**src/rtl/cam_req_arbiter_if.sv**
```systemverilog
// cam_req_arbiter_if: requester-side bus of the two-client CAM arbiter
interface cam_req_arbiter_if #(
  parameter int key_width_p = 16,
  parameter int val_width_p = 16
);
  logic [1:0]               req;
  logic [1:0]               rw_n;
  logic [2*key_width_p-1:0] key;
  logic [2*val_width_p-1:0] val;
  logic [1:0]               gnt;
  logic [1:0]               resp_valid;
  logic [1:0]               resp_ready;
  logic [1:0]               resp_hit;
  logic [2*val_width_p-1:0] resp_val;
  modport master (
    output req, rw_n, key, val, resp_ready,
    input  gnt, resp_valid, resp_hit, resp_val
  );
  modport slave (
    input  req, rw_n, key, val, resp_ready,
    output gnt, resp_valid, resp_hit, resp_val
  );
endinterface

```
**src/rtl/cam_req_arbiter.sv**
```systemverilog
// cam_req_arbiter: round-robin sharing of one CAM port between two requesters
module cam_req_arbiter #(
  parameter int key_width_p = 16,
  parameter int val_width_p = 16
) (
  input  logic                   clk,
  input  logic                   rst,
  cam_req_arbiter_if.slave       bus,
  output logic                   cam_valid_o,
  output logic                   cam_rw_n_o,
  output logic [key_width_p-1:0] cam_key_o,
  output logic [val_width_p-1:0] cam_val_o,
  input  logic                   cam_hit_i,
  input  logic [val_width_p-1:0] cam_val_i
);
  localparam int kw = key_width_p;
  localparam int vw = val_width_p;
  logic [1:0] pend_q, pend_d, rv_q, rv_d, hit_q, hit_d;
  logic [1:0] elig, gnt, cap, drn;
  logic [2*vw-1:0] val_q, val_d;
  logic prio_q, prio_d, iss_v_q, iss_owner_q, iss_rd_q, g, rd_hit;
  // reset masks eligibility so nothing reaches the CAM while rst is high
  assign elig = bus.req & ~pend_q & {2{~rst}};
  assign gnt = &elig ? (prio_q ? 2'b10 : 2'b01) : elig;
  assign g = gnt[1];
  assign bus.gnt = gnt;
  assign cam_valid_o = |gnt;
  assign cam_rw_n_o = cam_valid_o & bus.rw_n[g];
  assign cam_key_o = !cam_valid_o ? '0 : g ? bus.key[2*kw-1:kw] : bus.key[kw-1:0];
  assign cam_val_o = !cam_valid_o ? '0 : g ? bus.val[2*vw-1:vw] : bus.val[vw-1:0];
  assign cap = iss_v_q ? (iss_owner_q ? 2'b10 : 2'b01) : 2'b00;
  assign drn = rv_q & bus.resp_ready;
  assign rd_hit = iss_rd_q & cam_hit_i;
  assign pend_d = (pend_q | gnt) & ~drn;
  assign prio_d = cam_valid_o ? ~g : prio_q;
  always_comb begin
    rv_d = (rv_q & ~drn) | cap;
    hit_d = (hit_q & ~drn & ~cap) | (cap & {2{rd_hit}});
    val_d = val_q;
    for (int r = 0; r < 2; r++)
      val_d[r*vw +: vw] = cap[r] ? (rd_hit ? cam_val_i : '0) : drn[r] ? '0 : val_q[r*vw +: vw];
  end
  always_ff @(posedge clk or posedge rst)
    if (rst) begin
      pend_q      <= '0;
      prio_q      <= 1'b0;
      iss_v_q     <= 1'b0;
      iss_owner_q <= 1'b0;
      iss_rd_q    <= 1'b0;
      rv_q        <= '0;
      hit_q       <= '0;
      val_q       <= '0;
    end else begin
      pend_q      <= pend_d;
      prio_q      <= prio_d;
      iss_v_q     <= cam_valid_o;
      iss_owner_q <= g;
      iss_rd_q    <= cam_rw_n_o;
      rv_q        <= rv_d;
      hit_q       <= hit_d;
      val_q       <= val_d;
    end
  assign bus.resp_valid = rv_q;
  assign bus.resp_hit = hit_q;
  assign bus.resp_val = val_q;
endmodule

```
**src/flat_wrapper.sv**
```systemverilog
// flat-port wrapper written by rule: the top's interface ports become plain ports
module cam_req_arbiter_flat 
#(
  parameter int key_width_p = 16,
  parameter int val_width_p = 16
)
  (clk, rst, cam_valid_o, cam_rw_n_o, cam_key_o, cam_val_o, cam_hit_i, cam_val_i, bus_req, bus_rw_n, bus_key, bus_val, bus_resp_ready, bus_gnt, bus_resp_valid, bus_resp_hit, bus_resp_val);
  cam_req_arbiter_if #(.key_width_p(key_width_p), .val_width_p(val_width_p)) bus_i ();
  input  logic clk;
  input  logic rst;
  output logic cam_valid_o;
  output logic cam_rw_n_o;
  output logic [key_width_p-1:0] cam_key_o;
  output logic [val_width_p-1:0] cam_val_o;
  input  logic cam_hit_i;
  input  logic [val_width_p-1:0] cam_val_i;
  input wire logic [$bits(bus_i.req)-1:0] bus_req;
  input wire logic [$bits(bus_i.rw_n)-1:0] bus_rw_n;
  input wire logic [$bits(bus_i.key)-1:0] bus_key;
  input wire logic [$bits(bus_i.val)-1:0] bus_val;
  input wire logic [$bits(bus_i.resp_ready)-1:0] bus_resp_ready;
  output wire logic [$bits(bus_i.gnt)-1:0] bus_gnt;
  output wire logic [$bits(bus_i.resp_valid)-1:0] bus_resp_valid;
  output wire logic [$bits(bus_i.resp_hit)-1:0] bus_resp_hit;
  output wire logic [$bits(bus_i.resp_val)-1:0] bus_resp_val;
  assign bus_i.req = bus_req;
  assign bus_i.rw_n = bus_rw_n;
  assign bus_i.key = bus_key;
  assign bus_i.val = bus_val;
  assign bus_i.resp_ready = bus_resp_ready;
  assign bus_gnt = bus_i.gnt;
  assign bus_resp_valid = bus_i.resp_valid;
  assign bus_resp_hit = bus_i.resp_hit;
  assign bus_resp_val = bus_i.resp_val;
  cam_req_arbiter #(.key_width_p(key_width_p), .val_width_p(val_width_p)) u_core (.clk(clk), .rst(rst), .bus(bus_i), .cam_valid_o(cam_valid_o), .cam_rw_n_o(cam_rw_n_o), .cam_key_o(cam_key_o), .cam_val_o(cam_val_o), .cam_hit_i(cam_hit_i), .cam_val_i(cam_val_i));
endmodule
```
**config.mk**
```make
export PLATFORM = asap7
export DESIGN_NAME = cam_req_arbiter_flat
export DESIGN_NICKNAME = d
export VERILOG_FILES = /design/src/rtl/cam_req_arbiter_if.sv /design/src/rtl/cam_req_arbiter.sv /design/src/flat_wrapper.sv
export SDC_FILE = /design/constraint.sdc
export NUM_CORES = 1
export LEC_CHECK = 0
export BUFFER_PORTS_ARGS = -buffer_cell BUFx2_ASAP7_75t_R
export CAP_MARGIN = 30
export CORE_MARGIN = 1.5
export CORE_UTILIZATION = 39
export CORNER = BC
export DETAILED_ROUTE_END_ITERATION = 6
export GPL_TIMING_DRIVEN = 0
export PLACE_DENSITY = 0.77
export SETUP_SLACK_MARGIN = 50.0
export SYNTH_ARGS = -nofsm -noshare
export SYNTH_HDL_FRONTEND = slang
export SYNTH_SLANG_ARGS = --single-unit
```
**constraint.sdc**
```tcl
# times in ps, capacitances in fF
create_clock -name clk -period 154 [get_ports clk]
set_input_delay 7.7 -clock clk [delete_from_list [all_inputs] [get_ports clk]]
set_output_delay 7.7 -clock clk [all_outputs]
set_load 1 [all_outputs]
```
# [Word-level counts from Yosys, hierarchy flattened]
# Cells that the tools add are included.
[word_totals] out_inout_bits=72 in_bits=89 register_bits=42
[op_classes] reduce_logical=4 muxes=15 n_bitwise=18 order_cmp=1
[ops] cell="$mux W16" count=9
[ops] cell="$and A2 B2 Y2" count=8
[ops] cell="$mux W2" count=4
[ops] cell="$not A2 Y2" count=3
[ops] cell="$or A2 B2 Y2" count=3
[ops] cell="$reduce_bool A2 Y1" count=2
[ops] cell="$and A1 B1 Y1" count=2
[ops] cell="$lt A1 B2 Y1 const B" count=1
[ops] cell="$mux W1" count=2
[ops] cell="$not A1 Y1" count=2
[ops] cell="$reduce_and A2 Y1" count=1
[ops] cell="$reduce_or A2 Y1" count=1

# [Logic depth before layout (Yosys ltp)]
# Gate-level depths: netlist of run 1.
[logic_depth] ltp_word=8 mapped_depth=5

# [Worst setup path before layout of run 1]
# OpenSTA, ideal clock, no wires.
[synth_path] kind="register to register" from="register u_core.iss_owner_q" to="register u_core.val_q[16] (netlist: u_core.bus.resp_val[16])" setup_time_ps=14.8 arrival_time_ps=135.7 required_ps=139.2 synth_period_minus_slack_ps=150.6 path_slack_ps=3.4 path_stages_with_launch=5 cell_sequence="DFFASRHQNx1 INVx1 AND3x1 BUFx2 AO22x1"
[synth_between] elab_chain_len=3
[synth_rtl] element="from (decl)" line="cam_req_arbiter.sv:21" source="logic prio_q, prio_d, iss_v_q, iss_owner_q, iss_rd_q, g, rd_hit;"
[synth_rtl] element="from (signal assigned)" line="cam_req_arbiter.sv:57" source="iss_owner_q <= g;"
[synth_rtl] element="$mux W2 * (2 in series)" line="cam_req_arbiter.sv:31" source="assign cap = iss_v_q ? (iss_owner_q ? 2'b10 : 2'b01) : 2'b00;"
[synth_rtl] element="$mux W16 / $reduce_bool A2 Y1 (equally long branches)"
[synth_rtl] element="to (signal assigned)" line="cam_req_arbiter.sv:61" source="val_q <= val_d;"
[synth_rtl] element="to (decl)" line="cam_req_arbiter.sv:20" source="logic [2*vw-1:0] val_q, val_d;"
# Mark *: on every way between the ends. The rest lies on a longest branch, timed or not.
# A chain may end at the register's enable or synchronous reset.

# [Final worst setup path of run 1]
[layout_path] from="register u_core.pend_q[0]" to="output port cam_val_o[8]"
[layout_between] elab_chain_len=7
[layout_rtl] element="from (decl)" line="cam_req_arbiter.sv:18" source="logic [1:0] pend_q, pend_d, rv_q, rv_d, hit_q, hit_d;"
[layout_rtl] element="from (signal assigned)" line="cam_req_arbiter.sv:54" source="pend_q <= pend_d;"
[layout_rtl] element="$not A2 Y2 *" line="cam_req_arbiter.sv:23" source="assign elig = bus.req & ~pend_q & {2{~rst}};"
[layout_rtl] element="$and A2 B2 Y2 * (2 in series)" line="cam_req_arbiter.sv:23"
[layout_rtl] element="$reduce_and A2 Y1" line="cam_req_arbiter.sv:24" source="assign gnt = &elig ? (prio_q ? 2'b10 : 2'b01) : elig;"
[layout_rtl] element="$mux W2 *" line="cam_req_arbiter.sv:24"
[layout_rtl] element="$mux W16 / $reduce_or A2 Y1 (equally long branches)" line="cam_req_arbiter.sv:30, cam_req_arbiter.sv:27"
[layout_rtl] element="$mux W16 *" line="cam_req_arbiter.sv:30" source="assign cam_val_o = !cam_valid_o ? '0 : g ? bus.val[2*vw-1:vw] : bus.val[vw-1:0];"
[layout_rtl] element="to (decl)" line="flat_wrapper.sv:14" source="output logic [val_width_p-1:0] cam_val_o;"
# Marks and branches as above.

==> impl_summary.md, run 1 <==
Worst hold path
The path class of the tightest hold or removal check is in2reg. The worst hold path begins at cam_val_i[1].

Timing
The final worst hold slack is 1.54 ps. The final period utilization is 137%. On the final layout, the worst clock skew is 3.94 ps. The post-layout worst setup margin is -56.3 ps. For the pin with the worst max-slew slack, the measured transition is 133 ps.

Based on the critical path, the design can be clocked at up to 4760 MHz. The minimum clock period after layout is 210 ps. The total negative slack is -1882 ps. The count of pins over their slew limit is 0. Setup repair after global routing could not meet its margin everywhere.

The count of final hold-check violations is 0. Setup violations remaining at the end of the flow were counted as 36. In this run the tightest slew margin relative to its limit is 58.6%.

CTS
After clock tree synthesis, the clock-pin slew on the worst setup and hold paths is 29 ps. In this run the number of H-tree levels came out at 2. The number of clock buffers inserted by TritonCTS is 5.

The CTS tree is built. No sink is reached through more buffers than the 2 on the longest clock path. The clock net sink count is 42. The insertion delay to the later sink of the worst-skew pair is 40 ps. The cell sitting at the root of the clock tree is a BUFx2_ASAP7_75t_R.

Critical path
In this run the critical register-to-register path is captured at u_core.bus.resp_val[20]$_DFFE_PP0P_. The number of cells on the worst reg-to-reg path is 4. The reg-to-reg critical path startpoint is u_core.iss_v_q$_DFF_PP0_. The startpoint kind of the worst setup timing path is a flop.

STA classifies the critical path endpoint as a primary output. STA puts the critical path data required time at 146 ps. The class of the most critical setup path is reg2out. The worst-path maximum fanout is 10. Setup slack on the worst reg-to-reg path comes out at 10 ps. Data on the critical path arrives at its endpoint at 203 ps.

The startpoint of the most critical setup path is u_core.pend_q[0]$_DFF_PP0_. The last element of the critical path is cam_val_o[8].

Logic synthesis
The proportion of synthesized chip area in sequential cells is 52.2%. In the post-synthesis netlist, the cell with the most instances is DFFASRHQNx1_ASAP7_75t_R. Counting distinct cell types in the post-synthesis netlist gives 23. The most used flip-flop cell after synthesis is DFFASRHQNx1_ASAP7_75t_R. The count of warnings emitted by yosys is 1. Counting flops with an async set or reset pin after synthesis yields a share of 100%.

The synthesized design spends more area on one cell type than any other, namely DFFASRHQNx1_ASAP7_75t_R. The count of state elements after synthesis is 42. The area of the mapped netlist is 30.5 um^2. Sorting the synthesized cells by area gives the leading types as DFFASRHQNx1_ASAP7_75t_R, AO22x1_ASAP7_75t_R, AO22x2_ASAP7_75t_R. After technology mapping, the gate count stands at 184. Each instance of the synthesized netlist takes up on average 0.166 um^2.

After synthesis, the largest area contributor takes up 52.2% of total cell area. Ranked by instance count, the synthesized netlist is headed by DFFASRHQNx1_ASAP7_75t_R, INVx1_ASAP7_75t_R, AO22x1_ASAP7_75t_R, AO22x2_ASAP7_75t_R, BUFx2_ASAP7_75t_R.

Die
The number of top-level pins is 161. From bottom edge to top edge, the die measures 11.8 um. The floorplan step defined a die boundary enclosing 140 um^2. In this run the core area contains 32 standard-cell rows.

The floorplan step defined a core boundary enclosing 76.0 um^2. In this run the horizontal extent of the chip is 11.8 um. For this configuration, the core starts out at a cell density of 40.1%.

Pwr
Of the total power, the clock network draws 30.6%. The logic gate share of total power is 35.0%. Total power for the finished layout comes to 0.774 mW. The static leakage is 36.1 nW. The largest vdd supply drop is 0.00459 V. The internal power summed over all cells is 0.519 mW.

The switching power as a share of total power is 32.9%. Sequential cells account for 34.4% of the total power. For this design the ratio of total power to cell area is 13,500 nW/um^2. The switching power total is 0.255 mW.

Drt
The routed design uses 479 um of M3 wire. The first-pass detailed-route iteration total is 2. For this run, design rule violations remaining after detail routing come to 0.

The DRC marker count from the first detailed-route iteration is 49. The wire length on M2 is 333 um. The detailed-routed wire length on M4 is 195 um. The wire length per cell after detailed routing is 1.95 um. The sum of routed wire length over all layers is 1.09 mm. The residual antenna-violating net count after detailed routing is 0. The ratio of routed vias to standard cells is 5.84.

The via total after detailed routing is 3,258.

Status
The final reports fail on setup timing. The flow ran to the end, but the final reports show violations.

Cells and area
Counting the fill cells in the layout gives 334. The fraction of final layout cells with drive strength greater than 1 is 72.7%. The count of nets after finishing is 582. The area growth from synthesis to layout is 88.2%. The post-route cell area is 57.4 um^2.

The share of the core filled with cells is 75.4%. The number of standard cells in the layout, taps in and fillers out is 558. 0 antenna diodes ended up in the layout. The multi-input logic area is 12.6 um^2.

The flip-flop and latch area is 15.9 um^2.

GRT
Entering global routing, the biggest net connects 43 pins. The total grt overflow is 0. The first global-routing pass estimated 1.59 mm of wire.

The via count of the first global-routing pass was 3,182. The global-route usage over all layers is 9.01%.

Place
The final weighted congestion in routability-driven placement is 0.583. OpenSTA, run right after detailed placement, puts the worst setup slack at -10.8 ps. Buffers placed on the I/O ports in this run total 159. After detailed placement, the total cell area comes to 46.1 um^2. The final HPWL from detailed placement is 770 um.

Once placement completed, the tool counted placed cells totaling 448.

Job
The max capacitance violation total is 0.
==> timing repair <==
action / 4_1_cts / 5_1_grt
pin swaps: 15 / 6
setup endpoints to repair: 111 / 112
endpoints found under the hold margin: 81 / 2
gates cloned: 3 / 0
hold buffers: 54 / 1
setup buffers: 31 / 13
gates resized for setup: 114 / 8
==> state kept, by name, indices dropped and copies added (netlist names) <==
name	cells
u_core.iss_owner_q	1
u_core.bus.resp_valid	2
u_core.prio_q	1
u_core.iss_rd_q	1
u_core.bus.resp_val	32
u_core.iss_v_q	1
u_core.pend_q	2
u_core.bus.resp_hit	2
==> final cells by class <==
class	count	area share, %
inverter	42	3.41
timing repair buffer	260	36.5
clock inverter	1	0.178
tap	64	3.25
clock buffer	7	1.17
tie	42	3.20
multi-input combinational	89	21.9
buffer	11	2.59
sequential	42	27.8
==> worst max-delay path, cell delays in order (launching register included) <==
cell and delay [ps]:
DFFASRHQNx1_ASAP7_75t_R 54, AND2x2_ASAP7_75t_R 21, OA211x2_ASAP7_75t_R 34, BUFx6f_ASAP7_75t_R 19, AO22x2_ASAP7_75t_R 19, BUFx3_ASAP7_75t_R 13
==> power groups by stage <==
stage | Clock, mW | Sequential [mW] | Combinational, mW
after global routing | 0.248 | 0.267 | 0.282
after floorplan | 0 | 0.273 | 0.0940
after global placement | 0 | 0.275 | 0.187
final | 0.237 | 0.266 | 0.271
after detailed placement | 0 | 0.275 | 0.188
after CTS | 0.241 | 0.266 | 0.261
==> worst min path at each step <==
stage	end	slack [ps]	cells after the start
3_3_place_gp	u_core.iss_v_q$_DFF_PP0_	19	2
3_5_place_dp	u_core.iss_v_q$_DFF_PP0_	19	2
5_1_grt	u_core.bus.resp_val[16]$_DFFE_PP0P_	0.3	4
2_1_floorplan	u_core.pend_q[1]$_DFF_PP0_	3	1
6_report	u_core.bus.resp_val[1]$_DFFE_PP0P_	2	4
4_1_cts	u_core.bus.resp_val[9]$_DFFE_PP0P_	0.2	4
==> per-layer routing <==
metal	global-route usage [%]	vias to the layer above	share of wire, %
M7	0	-	0
M6	0	0	0
M5	3.61	0	7.4
M4	7.44	69	18
M3	16.7	295	44
M2	17.1	1664	31
M1	-	1230	-
==> cell usage in the layout, fill, tap and decap left out <==
cell / count
OAI22x1_ASAP7_75t_R: 1
AOI21x1_ASAP7_75t_R: 1
DFFASRHQNx1_ASAP7_75t_R: 42
INVx1_ASAP7_75t_R: 37
BUFx3_ASAP7_75t_R: 113
OAI21x1_ASAP7_75t_R: 1
OA22x2_ASAP7_75t_R: 1
AO22x1_ASAP7_75t_R: 2
OR3x1_ASAP7_75t_R: 2
BUFx6f_ASAP7_75t_R: 14
NAND2x2_ASAP7_75t_R: 2
AO21x1_ASAP7_75t_R: 2
INVx5_ASAP7_75t_R: 2
TIEHIx1_ASAP7_75t_R: 42
AO22x2_ASAP7_75t_R: 64
AND3x2_ASAP7_75t_R: 1
NOR3x2_ASAP7_75t_R: 1
INVx2_ASAP7_75t_R: 4
AND3x4_ASAP7_75t_R: 2
AOI22x1_ASAP7_75t_R: 3
OA211x2_ASAP7_75t_R: 2
BUFx12_ASAP7_75t_R: 1
AND2x2_ASAP7_75t_R: 2
BUFx2_ASAP7_75t_R: 150
AND3x1_ASAP7_75t_R: 1
NOR2x1_ASAP7_75t_R: 1
==> kinds of logic (layout without fill, tap and decap cells) <==
logic type,after synthesis,count (layout),synth area share [%]
AOI/OAI and AO/OA,77,77,34.3
buffers and inverters,53,321,9.90
DFF,42,42,52.2
and+or+nand+nor,11,12,3.40
other,1,42,0.144
Note: power is estimated with default switching activity, not from simulation.
==> run 2: changes to the inputs <==
--- a/config.mk
+++ b/config.mk
@@ -5,7 +5,7 @@
 export SDC_FILE = /design/constraint.sdc
 export NUM_CORES = 1
 export LEC_CHECK = 0
-export BUFFER_PORTS_ARGS = -buffer_cell BUFx2_ASAP7_75t_R
+export BUFFER_PORTS_ARGS = -buffer_cell BUFx3_ASAP7_75t_R
 export CAP_MARGIN = 30
 export CORE_MARGIN = 1.5
 export CORE_UTILIZATION = 39
==> run 2 against run 1 <==
Compared with the run above:
- the run still ends with setup timing unresolved
- register-to-register slack barely moved
- clock power fell by 19%
- cell area rose by 3.7%
- wire length rose by 3.9%
- sequential share of layout area fell by 0.98 points
- non-clock buffer count rose by 7
- critical path type unchanged
- hold slack improved by 0.15 ps
- clock skew rose by 0.055 ps
- core utilization rose by 2.8 points
- flip-flop and latch count did not move
- via count rose by 1.8%
==> impl_summary.md, run 2 (synthesis results as in run 1) <==
Critical path
The data required time of the worst path is 146 ps. The class of the most critical setup path is reg2out. For this design, the slowest cell found on the critical path is DFFASRHQNx1_ASAP7_75t_R. The startpoint kind of the worst setup timing path is a flop.

The critical path data arrival time is 199 ps. The worst-path maximum fanout is 10. The largest single stage delay on the critical path is 53 ps. Walking the worst path, the cells encountered are AND2x2, OA211x2, BUFx6f, AO22x2, BUFx3.

STA classifies the critical path endpoint as a primary output.

Drt
The first detailed-routing pass took 4 iterations. The M3 wire length is 484 um. In the detailed route, the total length drawn on M4 is 235 um.

Dividing the detail-routed wire length by the instance count gives 2.00 um. The ratio of routed vias to standard cells is 5.87. The total DRC errors in the routed layout is 0.

In this run, the number of DRC markers left after iteration 0 of detailed routing was 48. The wire length on M2 is 326 um. The final layout contains routed wiring with a total length of 1.13 mm. The via total after detailed routing is 3,318.

The residual antenna-violating net count after detailed routing is 0.

Cells and area
0 antenna diodes ended up in the layout. In the layout the commonest cells are BUFx3_ASAP7_75t_R, AO22x2_ASAP7_75t_R, BUFx2_ASAP7_75t_R. The count of nets after finishing is 589. The number of flip-flops in the largest register is 32.

The layout-stage area growth over the synthesis result is 95.1%. Cells fill 78.2% of the core in the end. With fillers left out, the area of the finished cells amounts to 59.5 um^2. The most common cell after layout, fill and taps aside is BUFx3_ASAP7_75t_R.

In the final layout, the share of cells above drive strength 1 is 73.3%.

Timing
The final period utilization is 134%. Setup repair after global routing could not meet its margin everywhere. In this run the tightest slew margin relative to its limit is 58.4%. The minimum clock period after layout is 207 ps.

The worst clock skew is 4.00 ps. Setup violations remaining at the end of the flow were counted as 36. The count of pins over their slew limit was 0. The count of final hold-check violations was 0. The post-layout worst setup margin is -53.0 ps.

The fmax is 4830 MHz. The transition at the pin with the smallest max-transition slack is 133 ps.

Pwr
The power per standard cell area is 12,600 nW/um^2. The static leakage is 39.2 nW. The final total power is 0.750 mW.

Across the VDD grid, the largest voltage drop is 0.00544 V.

CTS
Buffers inserted during clock tree synthesis total 5. The H-tree generated during clock tree synthesis spans 2 levels. TritonCTS built the clock tree. The clock-pin slew reported for the worst setup and hold paths after clock tree synthesis is 27 ps.

CTS saw 42 sinks. At the later pin of the worst-skew pair, clock insertion delay measures 39 ps. The maximum clock path buffer count is 2. The clock tree root buffer cell is BUFx2_ASAP7_75t_R.

Place
The final HPWL from detailed placement is 800 um. The cell area reported after detailed placement is 48.5 um^2. At the end of routability-driven placement, the weighted congestion stood at 0.583. The count of buffers added on input and output ports is 159.

Die
The height of the chip is 11.8 um. The die covers 140 um^2. 161 I/O pins were placed. The placement row count is 32. The die is 11.8 um wide. The effective utilization at floorplan is 40.1%. The area of the core region is 76.0 um^2.

GRT
The global-route usage over all layers is 9.59%. The via count of the first global-routing pass came to 3,180. The pin count of the biggest net entering global routing is 43.

The first global-routing pass estimated 1.68 mm of wire. For this run the aggregate overflow at the end of global routing stands at 0.

Job
Across the run, the number of max-cap violations was 0.

Status
The checks that failed: setup timing. The run finished, with violations left.

Worst hold path
The class of the worst hold path is in2reg.
[run 2: path summary, 6_finish.rpt]
path	start	end	slack, ps	cells past startpoint
min	bus_req[1]	u_core.iss_v_q$_DFF_PP0_	2	4
max in group asynchronous	rst	u_core.pend_q[1]$_DFF_PP0_	120	3
min in group asynchronous	rst	u_core.prio_q$_DFFE_PP0P_	6	3
max	u_core.pend_q[0]$_DFF_PP0_	cam_key_o[12]	-53	5
max reg2reg	u_core.pend_q[1]$_DFF_PP0_	u_core.iss_rd_q$_DFF_PP0_	9	3
min reg2reg	u_core.bus.resp_hit[1]$_DFF_PP0_	u_core.bus.resp_hit[1]$_DFF_PP0_	48	2
[run 2: cell type report]
class                      count  area (um^2)
timing repair buffer         267         23.1
fill                         333         16.6
sequential                    42         15.9
multi-input combinational     89         12.8
inverter                      42         1.95
tap                           64         1.87
tie                           42         1.84
buffer                        11         1.43
clock buffer                   7        0.510
clock inverter                 1       0.0729
[run 2: power breakdown]
group	internal (mW)	switching [mW]
Sequential	0.257	0.00903
Combinational	0.179	0.112
Clock	0.0641	0.129
[run 2: metrics by stage]
step	hold slack, ps	setup slack [ps]	TNS (ps)	cells
floorplan	2.76	10.0	0	225
global placement	17.3	-10.4	-268	448
detailed placement	17.4	-10.6	-296	448
CTS	0.0382	-51.5	-1727	543
global route	0.0334	-58.2	-1974	565
finish	1.69	-53.0	-1762	565
[run 2: worst max-delay path: cells and delay by family, from the launching register on]
kind / cells / cell delay (ps)
buffers and inverters: 2 / 32
AOI/OAI and AO/OA: 2 / 52
DFF: 1 / 53
and+or+nand+nor: 1 / 20
[run 2: timing repair]
item	4_1_cts	5_1_grt
endpoints found under the hold margin	82	7
endpoints found under the setup margin	111	114
pin swaps	13	13
gates resized for setup	56	6
gates cloned	5	0
hold buffers	52	4
setup buffers	30	18
[run 2: per-layer routing]
metal / track usage [%] / share of wire (%) / vias to the layer above
M4: 8.45 / 21 / 72
M7: 0 / 0 / -
M3: 17.8 / 43 / 322
M1: - / - / 1244
M2: 17.6 / 29 / 1680
M6: 0 / 0 / 0
M5: 3.76 / 7.5 / 0
==> run 3: changes to the inputs <==
--- a/config.mk
+++ b/config.mk
@@ -7,6 +7,7 @@
 export LEC_CHECK = 0
 export BUFFER_PORTS_ARGS = -buffer_cell BUFx3_ASAP7_75t_R
 export CAP_MARGIN = 30
+export CORE_ASPECT_RATIO = 1.4
 export CORE_MARGIN = 1.5
 export CORE_UTILIZATION = 39
 export CORNER = BC
==> run 3 against run 2 <==
Compared with the run above:
- the flow finishes with violations (hold timing, setup timing)
- clock skew fell by 0.93 ps
- via count rose by 2.0%
- core utilization rose by 0.88 points
- wire length rose by 3.9%
- critical path depth did not move
- clock power rose by 6%
- first-iteration DRC count fell by 23%
- cell count rose by 3.5%
- sequential power barely moved
- die area rose by 0.53%
- global-route usage barely moved
- count of clock-buffer cells in the layout fell by 1
- critical path type unchanged
- critical endpoint is now cam_key_o[7]
- largest power group unchanged
==> impl_summary.md, run 3 (synthesis results as in run 1) <==
CTS
CTS built an H-tree with a depth of 2. The CTS tree is built. TritonCTS created 5 clock buffers.

CTS placed an instance of BUFx2_ASAP7_75t_R at the clock tree root. For the worst-skew pair, the clock arrives at the later sink with an insertion delay of 39 ps. No sink is reached through more buffers than the 2 on the longest clock path. Clock-pin slew was measured on the worst setup and hold paths at 26 ps.

Counting every sink on the clock net gives 42.

GRT
The pin count of the biggest net entering global routing is 43. The total grt overflow is 0. The global-route usage over all layers is 9.63%. The global-route wire length before repair is 1.71 mm.

The via count of the first global-routing pass came to 3,378.

Timing
The count of pins over their slew limit is 0. Setup violations remaining at the end of the flow were counted as 36. The transition at the pin with the smallest max-transition slack is 156 ps. The count of final hold-check violations is 1. On the final layout, the worst clock skew is 3.07 ps. Setup repair after global routing could not meet its margin everywhere. The worst max-slew margin expressed relative to the limit is 51.2%.

The minimum clock period after layout is 208 ps. For this run, the top clock speed supported by timing is 4810 MHz. For the final routed database, the setup TNS stands at -1800 ps. After layout, the worst setup slack is -54.1 ps. In the finished design, the share of the clock period the worst path needs comes to 135%.

Final hold analysis gives a worst-case slack of -0.321 ps.

Place
The final weighted congestion in routability-driven placement is 0.552. The cell area reported after detailed placement is 48.8 um^2. The number of buffers inserted by port buffering is 159. The final HPWL from detailed placement is 799 um. Prior to clock tree synthesis, the placed netlist has a worst setup slack of -12.2 ps.

Cells and area
Relative to the synthesized area, the layout overhead comes to 98.4%. The net count of the finished layout is 598. The flip-flop and latch area is 15.9 um^2.

The fraction of final layout cells with drive strength greater than 1 is 73.7%. The library cells used most frequently in the layout, excluding fill and tap cells, are BUFx3_ASAP7_75t_R, BUFx2_ASAP7_75t_R, AO22x2_ASAP7_75t_R. The multi-input logic area is 12.8 um^2. The finished cells cover 60.4 um^2. The antenna diode count is 0. The layout filler cell count is 334.

The number of flip-flops in the largest register is 32. The most common cell after layout, fill and taps aside is BUFx3_ASAP7_75t_R.

Critical path
The critical path depth is 5. Counting cells, the worst reg-to-reg path comes to 5. The class of the most critical setup path is reg2out.

The reg2reg setup slack is 2 ps. Along the worst path, the maximum fanout reaches 10. STA puts the critical path data required time at 146 ps. In this run the critical register-to-register path is captured at u_core.pend_q[1]$_DFF_PP0_. The reg-to-reg critical path startpoint is u_core.pend_q[0]$_DFF_PP0_. The startpoint kind of the worst setup timing path is a flop. Among all stages on the critical path, the largest delay is contributed by DFFASRHQNx1_ASAP7_75t_R.

The family with the most delay on the worst path is compound AO/OA/AOI/OAI gates. The critical path goes through AND2x2, OA211x2, BUFx6f, AO22x2, BUFx3. The sort of element at the end of the critical path is a primary output. The number of buffers and inverters on the critical path is 2. On the worst path, the slowest cell contributes a delay of 50 ps.

At the worst endpoint, the arrival time is 200 ps.

Die
The number of top-level pins is 161. Measured along the y axis, the die boundary spans 13.5 um. The width of the chip is 10.5 um. In this run the standard cell core region covers 76.5 um^2. The initial utilization of the core area, before any placement, comes to 39.9%. The area of the die is 141 um^2. The placement row count is 38.

Status
The final reports fail on hold timing, setup timing. The run finished, with violations left.

Drt
The final layout contains routed wiring with a total length of 1.17 mm. The residual antenna-violating net count after detailed routing is 0. The first routing iteration left 37 violations. The via total after detailed routing is 3,384.

For this run, design rule violations remaining after detail routing come to 0. In the routed layout, each cell is associated on average with a via count of 5.78. The pre-antenna-repair detailed-routing pass consisted of 3 iterations.

The wire length per cell after detailed routing is 2.01 um.

Pwr
The static leakage is 39.5 nW. The worst-case IR drop observed on VDD is 0.00559 V. In this run the power density over the cells is 12,600 nW/um^2.

The design draws 0.764 mW.

Job
Max-cap violations in this run came to 0.

Worst hold path
The worst hold path belongs to the class in2async.
## run 3: repair_timing
action	in CTS	in global routing
hold buffers	61	2
setup endpoints to repair	111	113
setup buffers	31	17
pin swaps	13	16
resized for setup	55	3
gates cloned	7	0
hold endpoints to repair	82	4
## run 3: routing by layer
metal / vias up / track usage (%) / share of wire (%) / routed length [um]
M4: 55 / 7.53 / 17 / 202
M5: 0 / 3.22 / 4.2 / 49
M3: 319 / 20.3 / 49 / 581
M1: 1260 / - / - / -
M2: 1750 / 16.3 / 29 / 341
M6: 0 / 0 / 0 / 0
M7: - / 0 / 0 / 0
## run 3: how the worst max path moves through the flow
stage                                     from             to  slack [ps]
global route        u_core.pend_q[0]$_DFF_PP0_   cam_val_o[9]         -62
CTS                 u_core.pend_q[0]$_DFF_PP0_   cam_val_o[4]         -55
detailed placement   u_core.prio_q$_DFFE_PP0P_   cam_key_o[7]         -12
global placement     u_core.prio_q$_DFFE_PP0P_  cam_key_o[10]         -11
finish              u_core.pend_q[0]$_DFF_PP0_   cam_key_o[7]         -54
floorplan           u_core.pend_q[0]$_DFF_PP0_  cam_key_o[10]          10
## run 3: layout make-up
cell class | instances | share of cell area, %
inverter | 42 | 3.23
clock inverter | 1 | 0.121
clock buffer | 6 | 0.892
multi-input combinational | 89 | 21.2
timing repair buffer | 276 | 39.2
tie | 42 | 3.04
buffer | 11 | 2.27
tap | 76 | 3.67
sequential | 42 | 26.3
## run 3: power by group
part           internal (mW)  leakage [nW]  total, mW  switching [mW]
Clock                 0.0769         0.419      0.205           0.128
Combinational          0.180          34.8      0.293           0.113
Sequential             0.257          4.28      0.266         0.00879
Total                  0.514          39.5      0.764           0.250
## run 3: worst reg2reg max path: stages (launching register included)
cell                     delay, ps
DFFASRHQNx1_ASAP7_75t_R         50
BUFx3_ASAP7_75t_R               19
AND3x4_ASAP7_75t_R              20
BUFx3_ASAP7_75t_R               16
OR3x1_ASAP7_75t_R               22
AOI22x1_ASAP7_75t_R             11
## run 3: through the flow
step | utilization [%] | cells | hold slack [ps]
floorplan | - | 225 | 2.76
global placement | 63.8 | 460 | 17.6
detailed placement | 63.8 | 460 | 18.0
CTS | 76.7 | 566 | 0.0295
global route | 79.1 | 585 | 1.11
finish | 79.1 | 585 | -0.321
